This run uses the ASAP7 PDK with modified .lib files. The gates' delay, capacitance and power values were changed, so the results differ from those of the original ASAP7. The other PDK files (.lef, .gds, wire RC) are unchanged.

===== src/rtl/chess_pkg.sv =====
// Shared definitions for the move-generation datapath: piece/colour codes,
// move and FIFO word geometry, move flag bit positions, the invalid-move
// word and the move collector state encoding.
package chess_pkg;

  typedef enum logic [2:0] {
    EMPTY   = 3'd0,
    PAWN    = 3'd1,
    KNIGHT  = 3'd2,
    BISHOP  = 3'd3,
    ROOK    = 3'd4,
    QUEEN   = 3'd5,
    KING    = 3'd6,
    NOTUSED = 3'd7
  } piece_t;

  typedef enum logic {
    WHITE = 1'b0,
    BLACK = 1'b1
  } colour_t;

  localparam int MOVE_W = 19;
  localparam int FIFO_W = 160;
  localparam int SLOTS  = 8;

  localparam int FLG_INVALID = 18;
  localparam int FLG_PROMOTE = 17;
  localparam int FLG_PAWN    = 16;
  localparam int FLG_PAWN2   = 15;
  localparam int FLG_EP      = 14;
  localparam int FLG_CASTLE  = 13;
  localparam int FLG_CAPTURE = 12;

  // Filler word for unused FIFO slots: only the invalid flag is set.
  localparam logic [MOVE_W-1:0] IMOV = 19'h40000;

  typedef enum logic [2:0] {
    ST_IDLE = 3'd0,
    ST_WAIT = 3'd1,
    ST_SEL  = 3'd2,
    ST_LAT  = 3'd3,
    ST_UNPK = 3'd4,
    ST_NEXT = 3'd5,
    ST_FIN  = 3'd6
  } coll_state_t;

  // Extract move slot k from the packed slot area of a FIFO word.
  function automatic logic [MOVE_W-1:0] get_slot(input logic [SLOTS*MOVE_W-1:0] w,
                                                 input logic [2:0] k);
    return w[k*MOVE_W +: MOVE_W];
  endfunction

endpackage


===== src/rtl/slot_picker.sv =====
// Priority picker: lowest set bit of the pending-slot mask and a flag
// telling whether any slot is still pending.
module slot_picker
  import chess_pkg::*;
(
  input  logic [SLOTS-1:0] mask,
  output logic [2:0]       idx,
  output logic             any
);

  // Scan from the top so the lowest set bit wins.
  always_comb begin
    idx = '0;
    any = |mask;
    for (int k = SLOTS - 1; k >= 0; k--) begin
      if (mask[k]) idx = k[2:0];
    end
  end

endmodule


===== src/rtl/move_collector.sv =====
// Move collector: after all square units finish, walks squares 0..NSQ-1,
// drains each square FIFO through the external mux selected by sq_sel,
// unpacks up to 8 moves per word and streams valid ones on mv_valid/mv_ready.
// Optional macro MOVE_COLLECTOR_STATS_EN adds the cap_count output.
module move_collector
  import chess_pkg::*;
#(
  parameter int NSQ       = 64,
  parameter int MAX_MOVES = 255,
  parameter int CNT_W     = 8
) (
  input  logic              clk,
  input  logic              reset,
  input  logic              start,
  input  logic              sq_done_all,
  output logic [5:0]        sq_sel,
  input  logic              sq_fifo_empty,
  input  logic [FIFO_W-1:0] sq_fifo_data,
  output logic              sq_rden,
  output logic              mv_valid,
  input  logic              mv_ready,
  output logic [MOVE_W-1:0] mv_data,
  output logic [CNT_W-1:0]  mv_count,
  output logic              overflow,
  output logic              busy,
  output logic              list_done
`ifdef MOVE_COLLECTOR_STATS_EN
  ,
  output logic [CNT_W-1:0]  cap_count
`endif
);

  localparam logic [CNT_W-1:0] MAX_CNT = CNT_W'(MAX_MOVES);
  localparam logic [5:0]       LAST_SQ = 6'(NSQ - 1);

  coll_state_t              state_reg;
  logic [SLOTS*MOVE_W-1:0]  word_reg;
  logic [SLOTS-1:0]         mask_reg;
  logic [SLOTS-1:0]         lat_mask;
  logic [2:0]               pick_idx;
  logic                     pick_any;
  logic                     at_max;
  logic                     unused_fifo_bits;

  // Bits above the eight slots carry nothing for us.
  assign unused_fifo_bits = ^sq_fifo_data[FIFO_W-1:SLOTS*MOVE_W];

  // A slot is pending when its invalid flag is clear.
  for (genvar gi = 0; gi < SLOTS; gi++) begin : g_mask
    assign lat_mask[gi] = ~sq_fifo_data[gi*MOVE_W + FLG_INVALID];
  end

  slot_picker u_slot_picker (
    .mask (mask_reg),
    .idx  (pick_idx),
    .any  (pick_any)
  );

  assign at_max = (mv_count == MAX_CNT);

  // Read strobe must land in the SEL cycle itself so the word is present in LAT.
  assign sq_rden  = (state_reg == ST_SEL) && !sq_fifo_empty;
  // Move outputs decode registered state only, so a stall never changes them.
  assign mv_valid = (state_reg == ST_UNPK) && pick_any && !at_max;
  assign mv_data  = mv_valid ? get_slot(word_reg, pick_idx) : '0;

  // Collection state machine with its registered status outputs.
  always_ff @(posedge clk or negedge reset) begin
    if (!reset) begin
      state_reg <= ST_IDLE;
      sq_sel    <= '0;
      word_reg  <= '0;
      mask_reg  <= '0;
      mv_count  <= '0;
      overflow  <= 1'b0;
      busy      <= 1'b0;
      list_done <= 1'b0;
`ifdef MOVE_COLLECTOR_STATS_EN
      cap_count <= '0;
`endif
    end else begin
      list_done <= 1'b0;
      case (state_reg)
        ST_IDLE: begin
          if (start) begin
            state_reg <= ST_WAIT;
            busy      <= 1'b1;
            mv_count  <= '0;
            overflow  <= 1'b0;
            sq_sel    <= '0;
`ifdef MOVE_COLLECTOR_STATS_EN
            cap_count <= '0;
`endif
          end
        end
        ST_WAIT: begin
          if (sq_done_all) state_reg <= ST_SEL;
        end
        ST_SEL: begin
          state_reg <= sq_fifo_empty ? ST_NEXT : ST_LAT;
        end
        ST_LAT: begin
          word_reg  <= sq_fifo_data[SLOTS*MOVE_W-1:0];
          mask_reg  <= lat_mask;
          state_reg <= ST_UNPK;
        end
        ST_UNPK: begin
          if (!pick_any) begin
            // Same square again: its FIFO may hold further words.
            state_reg <= ST_SEL;
          end else if (at_max) begin
            // Budget exhausted: discard what is left but keep draining.
            mask_reg <= '0;
            overflow <= 1'b1;
          end else if (mv_ready) begin
            mask_reg[pick_idx] <= 1'b0;
            mv_count           <= mv_count + 1'b1;
`ifdef MOVE_COLLECTOR_STATS_EN
            if (mv_data[FLG_CAPTURE]) cap_count <= cap_count + 1'b1;
`endif
          end
        end
        ST_NEXT: begin
          if (sq_sel == LAST_SQ) begin
            state_reg <= ST_FIN;
            list_done <= 1'b1;
          end else begin
            sq_sel    <= sq_sel + 1'b1;
            state_reg <= ST_SEL;
          end
        end
        ST_FIN: begin
          busy      <= 1'b0;
          state_reg <= ST_IDLE;
        end
        default: state_reg <= ST_IDLE;
      endcase
    end
  end

endmodule

===== config.mk =====
export PLATFORM = asap7
export DESIGN_NAME = move_collector
export DESIGN_NICKNAME = d
export VERILOG_FILES = /design/src/rtl/chess_pkg.sv /design/src/rtl/slot_picker.sv /design/src/rtl/move_collector.sv
export SDC_FILE = /design/constraint.sdc
export NUM_CORES = 1
export LEC_CHECK = 0
export BC_NLDM_LIB_FILES = /design/modified/asap7sc7p5t_AO_RVT_FF_nldm_211120.lib /design/modified/asap7sc7p5t_INVBUF_RVT_FF_nldm_220122.lib /design/modified/asap7sc7p5t_OA_RVT_FF_nldm_211120.lib /design/modified/asap7sc7p5t_SIMPLE_RVT_FF_nldm_211120.lib /design/modified/asap7sc7p5t_SEQ_RVT_FF_nldm_220123.lib
export BUFFER_PORTS_ARGS = -buffer_cell BUFx2_ASAP7_75t_R
export CORE_MARGIN = 0.5
export CORE_UTILIZATION = 60
export CORNER = BC
export DETAILED_ROUTE_END_ITERATION = 6
export HOLD_SLACK_MARGIN = 15.0
export PLACE_DENSITY = 0.92
export SLEW_MARGIN = 20
export SYNTH_ARGS = -nofsm -noshare
export SYNTH_HDL_FRONTEND = slang
export SYNTH_HIERARCHICAL = 1
export SYNTH_MINIMUM_KEEP_SIZE = 0
export SYNTH_SLANG_ARGS = --single-unit

===== constraint.sdc =====
# times in ps, capacitances in fF
create_clock -name clk -period 650 [get_ports clk]
set_clock_uncertainty 10 [all_clocks]
set_input_delay 65 -clock clk [delete_from_list [all_inputs] [get_ports clk]]
set_output_delay 65 -clock clk [all_outputs]
set_load 2 [all_outputs]

===== asap7_excerpts/config.mk =====
# From asap7/config.mk (excerpt)
# The design's config.mk overrides what is set with ?=.
export DONT_USE_CELLS          = *x1p*_ASAP7* *xp*_ASAP7*
export DONT_USE_CELLS          += SDF* ICG*
export IO_PLACER_H             ?= M4
export IO_PLACER_V             ?= M5
export MIN_ROUTING_LAYER       ?= M2
export MIN_CLK_ROUTING_LAYER   ?= M4
export MAX_ROUTING_LAYER       ?= M7

===== asap7_excerpts/tech.lef =====
# From asap7/lef/asap7_tech_1x_201209.lef (excerpt)
LAYER M2
  TYPE ROUTING ;
  DIRECTION HORIZONTAL ;
  WIDTH 0.018 ;
  PITCH 0.045 0.036 ;
END M2
LAYER M3
  TYPE ROUTING ;
  DIRECTION VERTICAL ;
  PITCH 0.036 ;
  WIDTH 0.018 ;
END M3
LAYER M4
  TYPE ROUTING ;
  DIRECTION HORIZONTAL ;
  PITCH 0.048 ;
  WIDTH 0.024 ;
END M4
LAYER M5
  TYPE ROUTING ;
  DIRECTION VERTICAL ;
  PITCH 0.048 ;
  WIDTH 0.024 ;
END M5
LAYER M6
  TYPE ROUTING ;
  DIRECTION HORIZONTAL ;
  PITCH 0.064 ;
  WIDTH 0.032 ;
END M6
LAYER M7
  TYPE ROUTING ;
  DIRECTION VERTICAL ;
  PITCH 0.064 ;
  WIDTH 0.032 ;
  TYPE ROUTING ;
  DIRECTION VERTICAL ;
END M7
# From asap7/lef/asap7sc7p5t_28_R_1x_220121a.lef (excerpt)
SITE asap7sc7p5t
  CLASS CORE ;
  SIZE 0.054 BY 0.270 ;
END asap7sc7p5t

===== asap7_excerpts/setRC.tcl =====
# From asap7/setRC.tcl (excerpt)
# Resistance in kohm and capacitance in fF, per um of wire. Final timing uses extracted values instead.
set_layer_rc -layer M2 -resistance 4.62311E-02 -capacitance 1.84542E-01
set_layer_rc -layer M3 -resistance 3.63251E-02 -capacitance 1.53955E-01
set_layer_rc -layer M4 -resistance 2.03083E-02 -capacitance 1.89434E-01
set_layer_rc -layer M5 -resistance 1.93005E-02 -capacitance 1.71593E-01
set_layer_rc -layer M6 -resistance 1.18619E-02 -capacitance 1.76146E-01
set_layer_rc -layer M7 -resistance 1.25311E-02 -capacitance 1.47030E-01
set_wire_rc -signal -resistance 3.23151E-02 -capacitance 1.73323E-01
set_wire_rc -clock -resistance 5.13971E-02 -capacitance 1.44549E-01

===== asap7_excerpts/modified/cells.lib =====
/* modified .lib (not the original values) */
/* Excerpt of the modified library that the flow read. It holds, for a selection of cell families,
   the type with the most instances after synthesis of run 1. It also covers part of the worst setup
   path after synthesis of run 1. Some of that path's arcs have their delay table, with only the
   index points near the path's slews and loads. Where several tables fit an arc's edges, the
   slowest sets its delay; tables that set no delay on this path are left out. Further tables are
   examples, with their first few index points only. All files have the units and conditions of the
   first. Other cells, attributes and tables are omitted. */
/* /design/modified/asap7sc7p5t_AO_RVT_FF_nldm_211120.lib (modified) */
library (asap7sc7p5t_AO_RVT_FF_nldm_211120) {
  delay_model : table_lookup;
  capacitive_load_unit (1,ff);
  leakage_power_unit : "1pW";
  time_unit : "1ps";
  voltage_unit : "1V";
  nom_voltage : 0.77;
  lu_table_template (delay_template_7x7_x1) {
    variable_1 : input_net_transition;
    variable_2 : total_output_net_capacitance;
  }
  cell (AO21x1_ASAP7_75t_R) {
    area : 0.08748;
    leakage_power () {
      value : 54.13;
    }
    pin (Y) {
      direction : output;
      function : "(A1 * A2) + (B)";
      max_capacitance : 46.08;
    }
    pin (A1) {
      direction : input;
      capacitance : 0.620008;
    }
    pin (A2) {
      direction : input;
      capacitance : 0.634173;
    }
    pin (B) {
      direction : input;
      capacitance : 0.634463;
    }
  }
  cell (AO221x2_ASAP7_75t_R) {
    area : 0.16038;
    pin (Y) {
      direction : output;
      function : "(A1 * A2) + (B1 * B2) + (C)";
      max_capacitance : 92.16;
      timing () {
        related_pin : "C";
        timing_sense : positive_unate;
        timing_type : combinational;
        when : "(A1 * !A2 * B1 * !B2)";
        cell_fall (delay_template_7x7_x1) {
          index_1 ("5, 10");
          index_2 ("1.44, 2.88");
          values ( \
            "40.9702, 45.6933", \
            "42.7819, 47.5011" \
          );
        }
      }
    }
    pin (A1) {
      direction : input;
      capacitance : 0.523944;
    }
    pin (A2) {
      direction : input;
      capacitance : 0.489429;
    }
    pin (B1) {
      direction : input;
      capacitance : 0.570629;
    }
    pin (B2) {
      direction : input;
      capacitance : 0.537131;
    }
    pin (C) {
      direction : input;
      capacitance : 0.533998;
    }
  }
}
/* /design/modified/asap7sc7p5t_INVBUF_RVT_FF_nldm_220122.lib (modified) */
library (asap7sc7p5t_INVBUF_RVT_FF_nldm_211120) {
  lu_table_template (delay_template_7x7_x1) {
    variable_1 : input_net_transition;
    variable_2 : total_output_net_capacitance;
  }
  cell (BUFx2_ASAP7_75t_R) {
    area : 0.0729;
    leakage_power () {
      value : 39.1404;
    }
    pin (Y) {
      direction : output;
      function : "A";
      max_capacitance : 92.16;
    }
    pin (A) {
      direction : input;
      capacitance : 0.530879;
    }
  }
  cell (BUFx3_ASAP7_75t_R) {
    area : 0.08748;
    pin (Y) {
      direction : output;
      function : "A";
      max_capacitance : 92.16;
      timing () {
        related_pin : "A";
        timing_sense : positive_unate;
        timing_type : combinational;
        cell_fall (delay_template_7x7_x1) {
          index_1 ("10, 20");
          index_2 ("2.88, 5.76, 11.52");
          values ( \
            "22.9472, 26.9845, 34.1359", \
            "27.5371, 31.582, 38.7525" \
          );
        }
      }
    }
    pin (A) {
      direction : input;
      capacitance : 0.638032;
    }
  }
  cell (INVx1_ASAP7_75t_R) {
    area : 0.04374;
    leakage_power () {
      value : 24.136;
    }
    pin (Y) {
      direction : output;
      function : "!A";
      max_capacitance : 46.08;
      timing () {
        related_pin : "A";
        timing_sense : negative_unate;
        timing_type : combinational;
        cell_rise (delay_template_7x7_x1) {
          index_1 ("5, 10, 20, 40");
          index_2 ("1.44, 2.88, 5.76");
          values ( \
            "10.7294, 16.5173, 27.9332", \
            "13.2463, 19.0082, 30.4836", \
            "17.4474, 24.2722, 35.7536", \
            "23.2332, 32.3755, 46.219" \
          );
        }
      }
    }
    pin (A) {
      direction : input;
      capacitance : 0.622182;
    }
  }
}
/* /design/modified/asap7sc7p5t_OA_RVT_FF_nldm_211120.lib (modified) */
library (asap7sc7p5t_OA_RVT_FF_nldm_211120) {
  lu_table_template (delay_template_7x7_x1) {
    variable_1 : input_net_transition;
    variable_2 : total_output_net_capacitance;
  }
  power_lut_template (power_template_7x7_x1) {
    variable_1 : input_transition_time;
    variable_2 : total_output_net_capacitance;
  }
  cell (OA21x2_ASAP7_75t_R) {
    area : 0.10206;
    leakage_power () {
      value : 80.5072;
    }
    pin (Y) {
      direction : output;
      function : "(A1 * B) + (A2 * B)";
      max_capacitance : 92.16;
      internal_power () {
        related_pin : "B";
        when : "(!A1 * A2)";
        rise_power (power_template_7x7_x1) {
          index_1 ("5, 10");
          index_2 ("1.44, 2.88");
          values ( \
            "0.271953, 0.284538", \
            "0.264563, 0.276313" \
          );
        }
      }
    }
    pin (A1) {
      direction : input;
      capacitance : 0.723478;
    }
    pin (A2) {
      direction : input;
      capacitance : 0.758733;
    }
    pin (B) {
      direction : input;
      capacitance : 0.744496;
    }
  }
  cell (OAI22x1_ASAP7_75t_R) {
    area : 0.1458;
    pin (Y) {
      direction : output;
      function : "(!A1 * !A2) + (!B1 * !B2)";
      max_capacitance : 46.08;
      timing () {
        related_pin : "B1";
        timing_sense : negative_unate;
        timing_type : combinational;
        when : "(A1 * A2 * !B2)";
        cell_rise (delay_template_7x7_x1) {
          index_1 ("20, 40, 80");
          index_2 ("0.72, 1.44");
          values ( \
            "16.9518, 19.8241", \
            "21.1059, 24.5554", \
            "27.2876, 31.5569" \
          );
        }
      }
    }
    pin (A1) {
      direction : input;
      capacitance : 1.40124;
    }
    pin (A2) {
      direction : input;
      capacitance : 1.56217;
    }
    pin (B1) {
      direction : input;
      capacitance : 1.29214;
    }
    pin (B2) {
      direction : input;
      capacitance : 1.46163;
    }
  }
}
/* /design/modified/asap7sc7p5t_SIMPLE_RVT_FF_nldm_211120.lib (modified) */
library (asap7sc7p5t_SIMPLE_RVT_FF_nldm_250407) {
  lu_table_template (delay_template_7x7) {
    variable_1 : input_net_transition;
    variable_2 : total_output_net_capacitance;
  }
  power_lut_template (power_template_7x7) {
    variable_1 : input_transition_time;
    variable_2 : total_output_net_capacitance;
  }
  cell (AND2x2_ASAP7_75t_R) {
    area : 0.08748;
    cell_leakage_power : 46.6086;
    leakage_power () {
      value : 46.6086;
    }
    pin (Y) {
      direction : output;
      function : "(A * B)";
      max_capacitance : 92.16;
    }
    pin (A) {
      direction : input;
      capacitance : 0.639046;
    }
    pin (B) {
      direction : input;
      capacitance : 0.652022;
    }
  }
  cell (AND3x1_ASAP7_75t_R) {
    area : 0.08748;
    pin (Y) {
      direction : output;
      function : "(A * B * C)";
      max_capacitance : 46.08;
      timing () {
        related_pin : "C";
        timing_sense : positive_unate;
        timing_type : combinational;
        cell_fall (delay_template_7x7) {
          index_1 ("5, 10, 20");
          index_2 ("0.72, 1.44");
          values ( \
            "14.0484, 16.4514", \
            "16.1163, 18.5161", \
            "19.6488, 22.0882" \
          );
        }
      }
    }
    pin (A) {
      direction : input;
      capacitance : 0.738254;
    }
    pin (B) {
      direction : input;
      capacitance : 0.692065;
    }
    pin (C) {
      direction : input;
      capacitance : 0.729321;
    }
  }
  cell (NAND2x1_ASAP7_75t_R) {
    area : 0.08748;
    cell_leakage_power : 35.0509;
    leakage_power () {
      value : 35.0509;
    }
    pin (Y) {
      direction : output;
      function : "(!A) + (!B)";
      max_capacitance : 46.08;
      timing () {
        related_pin : "A";
        timing_sense : negative_unate;
        timing_type : combinational;
        cell_rise (delay_template_7x7) {
          index_1 ("5, 10, 20");
          index_2 ("0.72, 1.44");
          values ( \
            "9.84877, 12.3916", \
            "11.9304, 14.4884", \
            "15.6138, 18.6574" \
          );
        }
      }
      internal_power () {
        related_pin : "B";
        rise_power (power_template_7x7) {
          index_1 ("5, 10, 20");
          index_2 ("0.72, 1.44, 2.88");
          values ( \
            "0.246042, 0.269004, 0.290013", \
            "0.224405, 0.244327, 0.267498", \
            "0.216756, 0.228674, 0.244662" \
          );
        }
      }
    }
    pin (A) {
      direction : input;
      capacitance : 1.38109;
    }
    pin (B) {
      direction : input;
      capacitance : 1.3831;
    }
  }
  cell (NOR2x1_ASAP7_75t_R) {
    area : 0.08748;
    cell_leakage_power : 21.5603;
    leakage_power () {
      value : 21.5603;
    }
    pin (Y) {
      direction : output;
      function : "(!A * !B)";
      max_capacitance : 46.08;
      timing () {
        related_pin : "A";
        timing_sense : negative_unate;
        timing_type : combinational;
        cell_rise (delay_template_7x7) {
          index_1 ("5, 10");
          index_2 ("0.72, 1.44, 2.88");
          values ( \
            "9.95342, 12.7246, 18.1447", \
            "11.7413, 14.6009, 20.0481" \
          );
        }
      }
    }
    pin (A) {
      direction : input;
      capacitance : 0.958707;
    }
    pin (B) {
      direction : input;
      capacitance : 0.971687;
    }
  }
  cell (OR3x1_ASAP7_75t_R) {
    area : 0.08748;
    cell_leakage_power : 53.877;
    leakage_power () {
      value : 53.877;
    }
    pin (Y) {
      direction : output;
      function : "(A) + (B) + (C)";
      max_capacitance : 46.08;
      timing () {
        related_pin : "A";
        timing_sense : positive_unate;
        timing_type : combinational;
        cell_fall (delay_template_7x7) {
          index_1 ("20, 40, 80");
          index_2 ("0.72, 1.44");
          values ( \
            "25.8324, 28.8191", \
            "31.0438, 34.1318", \
            "38.7924, 41.9429" \
          );
        }
      }
    }
    pin (A) {
      direction : input;
      capacitance : 0.575252;
    }
    pin (B) {
      direction : input;
      capacitance : 0.539605;
    }
    pin (C) {
      direction : input;
      capacitance : 0.568716;
    }
  }
  cell (TIEHIx1_ASAP7_75t_R) {
    area : 0.04374;
    cell_leakage_power : 0.683228;
    leakage_power () {
      value : 0.683228;
    }
    pin (H) {
      direction : output;
      function : "1";
    }
  }
}
/* /design/modified/asap7sc7p5t_SEQ_RVT_FF_nldm_220123.lib (modified) */
library (asap7sc7p5t_SEQ_RVT_FF_nldm_220123) {
  lu_table_template (delay_template_7x7) {
    variable_1 : input_net_transition;
    variable_2 : total_output_net_capacitance;
  }
  power_lut_template (passive_power_template_7x1) {
    variable_1 : input_transition_time;
  }
  cell (DFFASRHQNx1_ASAP7_75t_R) {
    area : 0.37908;
    leakage_power () {
      value : 87.7087;
    }
    pin (QN) {
      direction : output;
      function : "IQN";
      max_capacitance : 46.08;
      timing () {
        related_pin : "CLK";
        timing_sense : non_unate;
        timing_type : rising_edge;
        cell_fall (delay_template_7x7) {
          index_1 ("5, 10, 20");
          index_2 ("0.72, 1.44");
          values ( \
            "39.4442, 43.676", \
            "41.099, 45.3361", \
            "44.1253, 48.3558" \
          );
        }
      }
    }
    pin (CLK) {
      direction : input;
      capacitance : 0.467931;
      internal_power () {
        when : "(!D * !RESETN * !SETN * !QN)";
        rise_power (passive_power_template_7x1) {
          index_1 ("5, 10");
          values ( \
            "0.41478, 0.408778" \
          );
        }
      }
    }
    pin (D) {
      direction : input;
      capacitance : 0.579789;
    }
    pin (RESETN) {
      direction : input;
      capacitance : 0.746705;
    }
    pin (SETN) {
      direction : input;
      capacitance : 1.08295;
    }
    ff (IQN,IQNN) {
      clear : "!SETN";
      clocked_on : "CLK";
      next_state : "!D";
      preset : "!RESETN";
    }
  }
}

Results with the modified .lib:
# Word level (Yosys, flattened, before mapping)
# Index checks and enable logic that the tools add are counted.
[op_classes]
add_sub_neg = 2
n_mul = 1
order_cmp = 2
n_eq_ne = 17
shift = 1
n_mux = 37
n_bitwise = 10
reduce_logical = 18
[op_table]
columns = ["op", "count"]
rows = [
  ["$shiftx 152x9->19", 1],
  ["$mux 8", 7],
  ["$mux 3", 13],
  ["$pmux 8 s2", 2],
  ["$mux 19", 1],
  ["$pmux 3 s6", 1],
  ["$ne 2x2->1 const B", 8],
  ["$mux 6", 2],
  ["$pmux 6 s2", 1],
  ["$eq 3x3->1 const B", 3],
  ["$reduce_and 3->1", 3],
  ["$add 8x1->8 const B", 1],
  ["$and 8x8->8", 1],
  ["$eq 8x8->1 const B", 1],
  ["$mul 3x5->8 const B", 1],
  ["$not 1->1", 8],
  ["$not 8->8", 1],
  ["$reduce_bool 2->1", 4],
  ["$reduce_or 8->1", 1],
  ["$mux 1", 7],
  ["$add 6x1->6 const B", 1],
  ["$eq 3x2->1 const B", 2],
  ["$eq 6x6->1 const B", 1],
  ["$reduce_and 5->1", 1],
  ["other kinds (11)", 16],
]
[totals]
ff_bits = 180
input_bits = 166
output_inout_bits = 38
wordCells = 96

# Depth between registers and ports, before layout
# Gate-level depths: netlist of run 1.
[depth]
word_depth = 18
mapped_depth = 11
depth_no_buf = 8

# By module
# Netlist of run 1, hierarchy kept.
[by_module_without_submodules]
columns = ["mod", "instances", "cells_per_inst", "area_per_inst_um2", "seq_area_each_um2"]
rows = [
  ["move_collector", 1, 880, 134.165, 68.234],
  ["slot_picker", 1, 17, 1.443, 0.000],
]

# Worst setup path before layout of run 1
# Ideal clock, no wire load.
[synth_path]
path_type = "register to output"
startpoint = "register mask_reg[0]"
endpoint = "output port mv_data[10]"
t_arrival_ps = 360.4
required_ps = 575.0
setup_slack_ps = 214.6
path_stages_with_launch = 11
path_cell_list = "DFFASRHQNx1 INVx1 INVx2 AND3x1 AO221x2 BUFx2 OR3x1 BUFx3 BUFx2 OAI22x1 OA31x2"
[synth_via]
elab_chain_cells = 4
word_cells_on_any_way = 7
[synth_lines]
columns = ["element", "line_no", "source"]
rows = [
  ["start: declaration", "move_collector.sv:38", "logic [SLOTS-1:0] mask_reg;"],
  ["start signal: assignment", "move_collector.sv:104", "mask_reg <= lat_mask;"],
  ["$mux 3", "slot_picker.sv:16", "if (mask[k]) idx = k[2:0];"],
  ["via pick_idx[0]", "move_collector.sv:40", "logic [2:0] pick_idx;"],
  ["$mul 3x5->8", "chess_pkg.sv:50", "return w[k*MOVE_W +: MOVE_W];"],
  ["$shiftx 152x9->19", "chess_pkg.sv:50", ""],
  ["$mux 19", "move_collector.sv:65", "assign mv_data = mv_valid ? get_slot(word_reg, pick_idx) : '0;"],
  ["end: declaration", "move_collector.sv:22", "output logic [MOVE_W-1:0] mv_data,"],
]
# The timed path passes the listed nets, and every way through them passes these cells.

# Worst setup path after layout of run 1
[layout_path]
startpoint = "register mask_reg[6]"
endpoint = "output port mv_data[5]"
[layout_via]
elab_chain_cells = 10
word_cells_on_any_way = 13
[layout_lines]
columns = ["element", "line_no"]
rows = [
  ["$mux 3 (7 in a row)", "slot_picker.sv:16"],
  ["via pick_idx[2]", "move_collector.sv:40"],
  ["$mul 3x5->8", "chess_pkg.sv:50"],
  ["$shiftx 152x9->19", "chess_pkg.sv:50"],
  ["$mux 19", "move_collector.sv:65"],
]
# The timed path passes the listed nets, and every way through them passes these cells.

# Cells and area after synthesis of run 1, for the excerpt's cell types
[synth_cell_usage]
columns = ["cell", "count", "area_um2"]
rows = [
  ["DFFASRHQNx1", 180, 68.234],
  ["NAND2x1", 102, 8.923],
  ["OA21x2", 100, 10.206],
  ["INVx1", 93, 4.068],
  ["AO21x1", 77, 6.736],
  ["AND2x2", 60, 5.249],
  ["BUFx2", 49, 3.572],
  ["OAI22x1", 34, 4.957],
  ["NOR2x1", 25, 2.187],
  ["OR3x1", 19, 1.662],
  ["AND3x1", 13, 1.137],
  ["BUFx3", 9, 0.787],
  ["AO221x2", 1, 0.160],
  ["TIEHIx1", 1, 0.044],
  ["other types (24)", 134, 17.686],
  ["total", 897, 135.609],
]

# Worst setup path after synthesis of run 1, arc by arc
# Ideal clock, no wire load.
[synth_path_start]
path_type = "register to output"
launch_clock_arrival_ps = 0.0
[synth_arcs]
columns = ["cell", "arc", "edge_in_out", "input_transition_ps", "fanout", "output_load_fF", "cell_delay_ps"]
rows = [
  ["DFFASRHQNx1", "CLK->QN", "rise->fall", 0.0, 1, 0.62, 37.2],
  ["INVx1", "A->Y", "fall->rise", 14.8, 6, 4.43, 27.7],
  ["INVx2", "A->Y", "rise->fall", 43.7, 2, 1.21, 12.6],
  ["AND3x1", "C->Y", "fall->fall", 16.6, 1, 0.53, 17.8],
  ["AO221x2", "C->Y", "fall->fall", 7.1, 4, 2.23, 44.3],
  ["BUFx2", "A->Y", "fall->fall", 19.9, 10, 9.24, 42.2],
  ["OR3x1", "A->Y", "fall->fall", 38.4, 1, 0.64, 30.3],
  ["BUFx3", "A->Y", "fall->fall", 10.4, 8, 6.30, 27.8],
  ["BUFx2", "A->Y", "fall->fall", 20.3, 10, 15.07, 52.6],
  ["OAI22x1", "B1->Y", "fall->rise", 59.5, 1, 1.12, 26.3],
  ["OA31x2", "A1->Y", "rise->rise", 33.4, 1, 2.00, 41.6],
]
[synth_path_end]
t_arrival_ps = 360.4
required_ps = 575.0
setup_slack_ps = 214.6

Results with the modified .lib:
==> impl_metrics.yaml, run 1 <==
finish:
  largest_reg_flops: 152
  layout_commonest_cell: "BUFx2"
  areaGrowthSynthToFinish_pct: 34.3
  diodes: 0
  final_net_count: 1672
  design_area_um2: 182
  layout_common_cells: "BUFx2, DFFASRHQNx1, TIEHIx1, NAND2x1, OA21x2"
  drive_gt1_share_pct: 47.9
  final_util_pct: 82.0
synth:
  syn_avg_cell_area_um2: 0.151
  yosys.cell_types.count: 38
  async_flop_share_pct: 100
  synthFlopType: "DFFASRHQNx1"
  netlist_area_um2: 136
  synthesis.instances: 897
  ys_warn_count: 33
  ys_ff_latch: 180
  yosysSeqAreaShare_pct: 50.3
power_and_ir_drop:
  worst_ir_drop_vdd_v: 0.00660
  comb_power_share_pct: 47.6
  p_switching_uw: 984
  switching_share_pct: 36.7
  p_leak_uw: 0.0471
  seq_power_share_pct: 38.2
  clkPwrFrac_pct: 14.2
  power_density_nw_per_um2: 14700
  p_int_uw: 1700
worst_setup_path:
  worstPathMaxFanout: 15
  critPathTopFamily: "simple AND/OR/NAND/NOR gates"
  end_kind: "output pin"
  cpPeakStageDelay_ps: 112
  cp.required_ps: 575
  slowest_stage: "NAND3x1"
  crit_arrival_ps: 555
  path_buf_inv: 3
  startpoint_type: "register"
  crit_type: "reg -> out"
  crit_chain: "INVx1, OR4x1, AND4x1, BUFx3, NAND3x1, OAI22x1, AO221x1, OA31x2, BUFx2"
global_route:
  grt-ovfl-total: 0
  grt_pass1_wl_um: 5910
  grt_max_degree: 111
  grt_pass1_vias: 11000
  track_usage_pct: 18.2
timing:
  whs_ps: 17.6
  post-route-period-util_pct: 97.0
  period_minus_slack_ps: 630
  fmax_mhz: 1590
  setup_violations: 0
  slew_viol_final: 0
  relSlewSlack_pct: 30.3
  finalHoldViolCount: 0
  grt_setup_unrepaired: "no"
  totalNegativeSetupSlack_ps: 0
  fin_ws_ps: 19.6
  worstMarginPinSlew_ps: 223
floorplan:
  io_pins: 204
  rows: 55
  initial_core_util_pct: 61.1
  die_x_um: 16.0
  die_h_um: 16.0
  die-area_um2: 257
  core_um2: 222
placed_design:
  pre_cts_slack_ps: 74.6
  finalWeightedCongestion: 0.585
  port_buffers: 195
  dp_hpwl_um: 2210
  place_area_um2: 157
run_status:
  status: "complete, no violations"
cts:
  cts_setup_buffers: 0
  cts.sinks: 180
  cts_tree: "built"
  ctsHtreeMaxLevel: 4
  cts.clk_slew.worst_paths_ps: 20
  cts_buffers: 17
  root_buffer: "BUFx4"
  clockBufferDepth: 2
  clk_latency_ps: 96
worst_hold_path:
  min_path_type: "in -> reg"
routing:
  wl_um: 3890
  drcViolationCount: 0
  drtPass1Iterations: 4
  post_drt_via_cell_ratio: 7.44
  final_antenna_net_count: 0
  via_count: 12100
  wl_per_cell_um: 2.39
  drtIter0Drc: 330
job:
  cap_viol_max_count: 0
-- worst paths after layout --
check | start | to | slack, ps | depth (start not counted)
max in group asynchronous | reset | word_reg[33]$_DFFE_PN0P_ | 463 | 4
worst min register to register | sq_sel[5]$_DFFE_PN0P_ | sq_sel[5]$_DFFE_PN0P_ | 40 | 1
min in group asynchronous | reset | word_reg[4]$_DFFE_PN0P_ | 22 | 3
worst max register to register | mask_reg[0]$_DFFE_PN0P_ | mask_reg[3]$_DFFE_PN0P_ | 195 | 7
worst min-delay path | sq_fifo_data[63] | word_reg[63]$_DFFE_PN0P_ | 18 | 4
worst max-delay path | mask_reg[6]$_DFFE_PN0P_ | mv_data[5] | 20 | 9
-- final cells by class --
type                            instances  area, µm²
Fill cell                             760       40.0
Multi-Input combinational cell        557       58.1
Tie cell                              180       7.87
Tap cell                              110       3.21
Clock inverter                         11       1.72
Sequential cell                       180       68.2
Timing Repair Buffer                  472       34.7
Clock buffer                           21       3.91
Inverter                               98       4.45
-- metal layers --
layer  up-vias  share of wire [%]  global-route usage [%]  routed length [µm]
M1        4128                  -                       -                   -
M2        6333                 27                    39.1                1040
M3        1472                 53                    40.2                2080
M4         174                 16                    4.83                 629
M5           5                3.8                    4.91                 147
M6           2              0.026                       0                   1
M7           -                  0                       0                   0
-- synth_stat cells, types with 4 or more instances --
cell	count	area, µm²
BUFx2	49	3.57
BUFx3	9	0.787
OR4x1	14	1.43
NOR2x1	25	2.19
OA211x2	12	1.40
AND4x1	7	0.714
AND5x1	4	0.467
OA21x2	100	10.2
AND2x2	60	5.25
AO32x1	17	1.98
DFFASRHQNx1	180	68.2
OAI22x1	34	4.96
AND3x1	13	1.14
AO221x1	12	1.75
NAND3x1	4	0.642
INVx1	93	4.07
OA33x2	8	1.17
OA31x2	16	3.50
NAND2x1	102	8.92
AO21x1	77	6.74
OR2x2	12	1.05
OR3x1	19	1.66
AOI21x1	5	0.583
OAI21x1	5	0.583
-- cells by family after synthesis --
logic type	share of synthesized area (%)
AOI/OAI and AO/OA	25.1
buffers and inverters	6.89
DFF	50.3
other	0.0323
and+or+nand+nor	17.7
-- what timing repair did --
item                                    4_1_cts  5_1_grt
hold buffers                                265        4
endpoints found under the setup margin       15       13
hold endpoints to repair                    229        4
cloned                                        0        0
gates resized for setup                       1        1
-- stage by stage --
step,cells,power [µW]
2_1_floorplan,1076,2060
3_3_place_gp,1328,2190
3_5_place_dp,1328,2210
4_1_cts,1625,2620
5_1_grt,1629,2720
6_report,1629,2680
-- power groups by stage --
stage	Combinational [µW]	Sequential, µW	Clock (µW)
6_report	1280	1020	381
5_1_grt	1300	1030	389
3_3_place_gp	1170	1020	0
2_1_floorplan	1060	1000	0
3_5_place_dp	1180	1030	0
4_1_cts	1230	1010	374
-- worst reg2reg max path, stage delays in order (launching register included) --
cell         delay, ps
DFFASRHQNx1         44
INVx1               29
NOR2x1              25
AND4x1              53
INVx1               92
NAND2x1            114
AO32x1              47
AO21x1              25
Power figures use the tool's default switching activity.
==> inputs of run 2 (changes only) <==
==> constraint.sdc (replaced) <==
# times in ps, capacitances in fF
create_clock -name clk -period 790 [get_ports clk]
set_clock_uncertainty 10 [all_clocks]
set_input_delay 79 -clock clk [delete_from_list [all_inputs] [get_ports clk]]
set_output_delay 79 -clock clk [all_outputs]
set_load 2 [all_outputs]
Results with the modified .lib:
==> impl_metrics.yaml, run 2 (synthesized netlist as in run 1, its figures left out) <==
finish:
  multi_input_area_um2: 58.0
  layout.area.seq_um2: 68.2
  diodes: 0
  areaGrowthSynthToFinish_pct: 32.4
  final_net_count: 1639
  largest_reg_flops: 152
  layout_commonest_cell: "BUFx2"
  layout_common_cells: "BUFx2, DFFASRHQNx1, TIEHIx1, NAND2x1, OA21x2"
  fill_cells: 799
  drive_gt1_share_pct: 46.6
  fin_cells: 1595
worst_setup_path:
  crit_chain: "INVx1, OR4x1, AND4x1, NAND3x1, OAI22x1, AO221x1, OA31x2, BUFx2"
  worstSetupPathDepth: 8
  startpoint_type: "register"
  crit_type: "reg -> out"
  cpPeakStageDelay_ps: 155
  crit-reg2reg-launch: "state_reg[2]$_DFFE_PN0P_"
  r2r-end: "word_reg[126]$_DFFE_PN0P_"
  reg2reg_depth: 5
  path_buf_inv: 2
  crit_arrival_ps: 580
  critPathTopFamily: "simple AND/OR/NAND/NOR gates"
  end_kind: "output pin"
  worstPathMaxFanout: 20
  cp.required_ps: 701
  rrSetupSlack_ps: 270
  crit_start: "mask_reg[6]$_DFFE_PN0P_"
  critPathCapture: "mv_data[5]"
  slowest_stage: "NAND3x1"
cts:
  clockBufferDepth: 2
  cts_hold_buf: 206
  clk_latency_ps: 95
  cts_tree: "built"
  cts_setup_buffers: 0
  cts.clk_slew.worst_paths_ps: 20
  root_buffer: "BUFx4"
  cts_buffers: 17
  postCtsResizedCells: 0
  ctsHtreeMaxLevel: 4
  cts.sinks: 180
floorplan:
  rows: 55
  initial_core_util_pct: 61.1
  die_x_um: 16.0
  io_pins: 204
  core_um2: 222
  die_h_um: 16.0
  die-area_um2: 257
power_and_ir_drop:
  p_leak_uw: 0.0465
  total_power_uw: 2210
  worst_ir_drop_vdd_v: 0.00428
  power_density_nw_per_um2: 12300
timing:
  post-route-period-util_pct: 84.7
  period_minus_slack_ps: 669
  totalNegativeSetupSlack_ps: 0
  fmax_mhz: 1490
  whs_ps: 15.0
  slew_viol_final: 41
  relSlewSlack_pct: -5.64
  setup_violations: 0
  fin_ws_ps: 121
  finalHoldViolCount: 0
  worstMarginPinSlew_ps: 338
  grt_setup_unrepaired: "no"
global_route:
  grt_pass1_wl_um: 5590
  track_usage_pct: 17.2
  grt_pass1_vias: 10600
  grt-ovfl-total: 0
  grt_max_degree: 99
worst_hold_path:
  min_path_type: "in -> async"
routing:
  drtPass1Iterations: 4
  wl_per_cell_um: 2.40
  final_antenna_net_count: 0
  drtIter0Drc: 458
  wl_um: 3830
  via_count: 11700
  post_drt_via_cell_ratio: 7.34
  drcViolationCount: 0
placed_design:
  pre_cts_slack_ps: 239
  dpl.cell_count: 1327
  dp_hpwl_um: 2170
  finalWeightedCongestion: 0.573
  port_buffers: 195
job:
  cap_viol_max_count: 0
run_status:
  violations: "max-slew violations"
  status: "complete, but fails checks"
-- run 2: cell count changes in the layout (fill, tap and decap cells not counted), sizes merged --
cell,before,now
CKINVDC,3,2
INV,106,107
BUF,493,459
-- run 2: worst min-delay path by stage --
stage | startpoint | end | slack, ps | cells past startpoint
final | reset | word_reg[148]$_DFFE_PN0P_ | 15 | 2
after global placement | mv_count[7]$_DFFE_PN0P_ | mv_count[7]$_DFFE_PN0P_ | 38 | 1
after floorplan | mv_count[7]$_DFFE_PN0P_ | mv_count[7]$_DFFE_PN0P_ | 36 | 1
after CTS | sq_fifo_data[22] | word_reg[22]$_DFFE_PN0P_ | 15 | 3
after detailed placement | mv_count[7]$_DFFE_PN0P_ | mv_count[7]$_DFFE_PN0P_ | 39 | 1
after global routing | sq_fifo_data[18] | word_reg[18]$_DFFE_PN0P_ | 15 | 3
-- run 2: area by class of cell --
cell class	instances	share of cell area (%)
repair buffers	439	18.0
inverters	98	2.47
multi-input cells	557	32.3
clock buffers	20	2.20
well taps	110	1.79
tie cells	180	4.38
flip-flops and latches	180	38.0
clock inverters	11	0.861
-- run 2: worst reg2reg max path, delay by kind of cell, from the launching register on --
family	cells	stage delay, ps
AO/OA/AOI/OAI	1	34
buffers and inverters	2	139
AND/OR/NAND/NOR	2	240
flip-flops	1	82
-- run 2: metal layers --
layer  share of wire, %  GRT usage [%]  wire (µm)
M7                    0              0          0
M6                    0              0          0
M5                  4.6           5.55        176
M4                   16           5.19        625
M3                   52           35.3       1980
M2                   27           39.1       1050
-- run 2: power by group --
group | internal, µW | switching, µW | leakage, µW
Sequential | 700 | 139 | 0.00968
Clock | 183 | 135 | 0.00235
Combinational | 524 | 532 | 0.0345
-- run 2: through the flow --
| step | area, µm² | utilization, % |
|---|---|---|
| after global placement | 157 | 70.6 |
| final | 180 | 80.8 |
| after CTS | 177 | 79.8 |
| after detailed placement | 157 | 70.6 |
| after floorplan | 143 | - |
| after global routing | 180 | 80.8 |
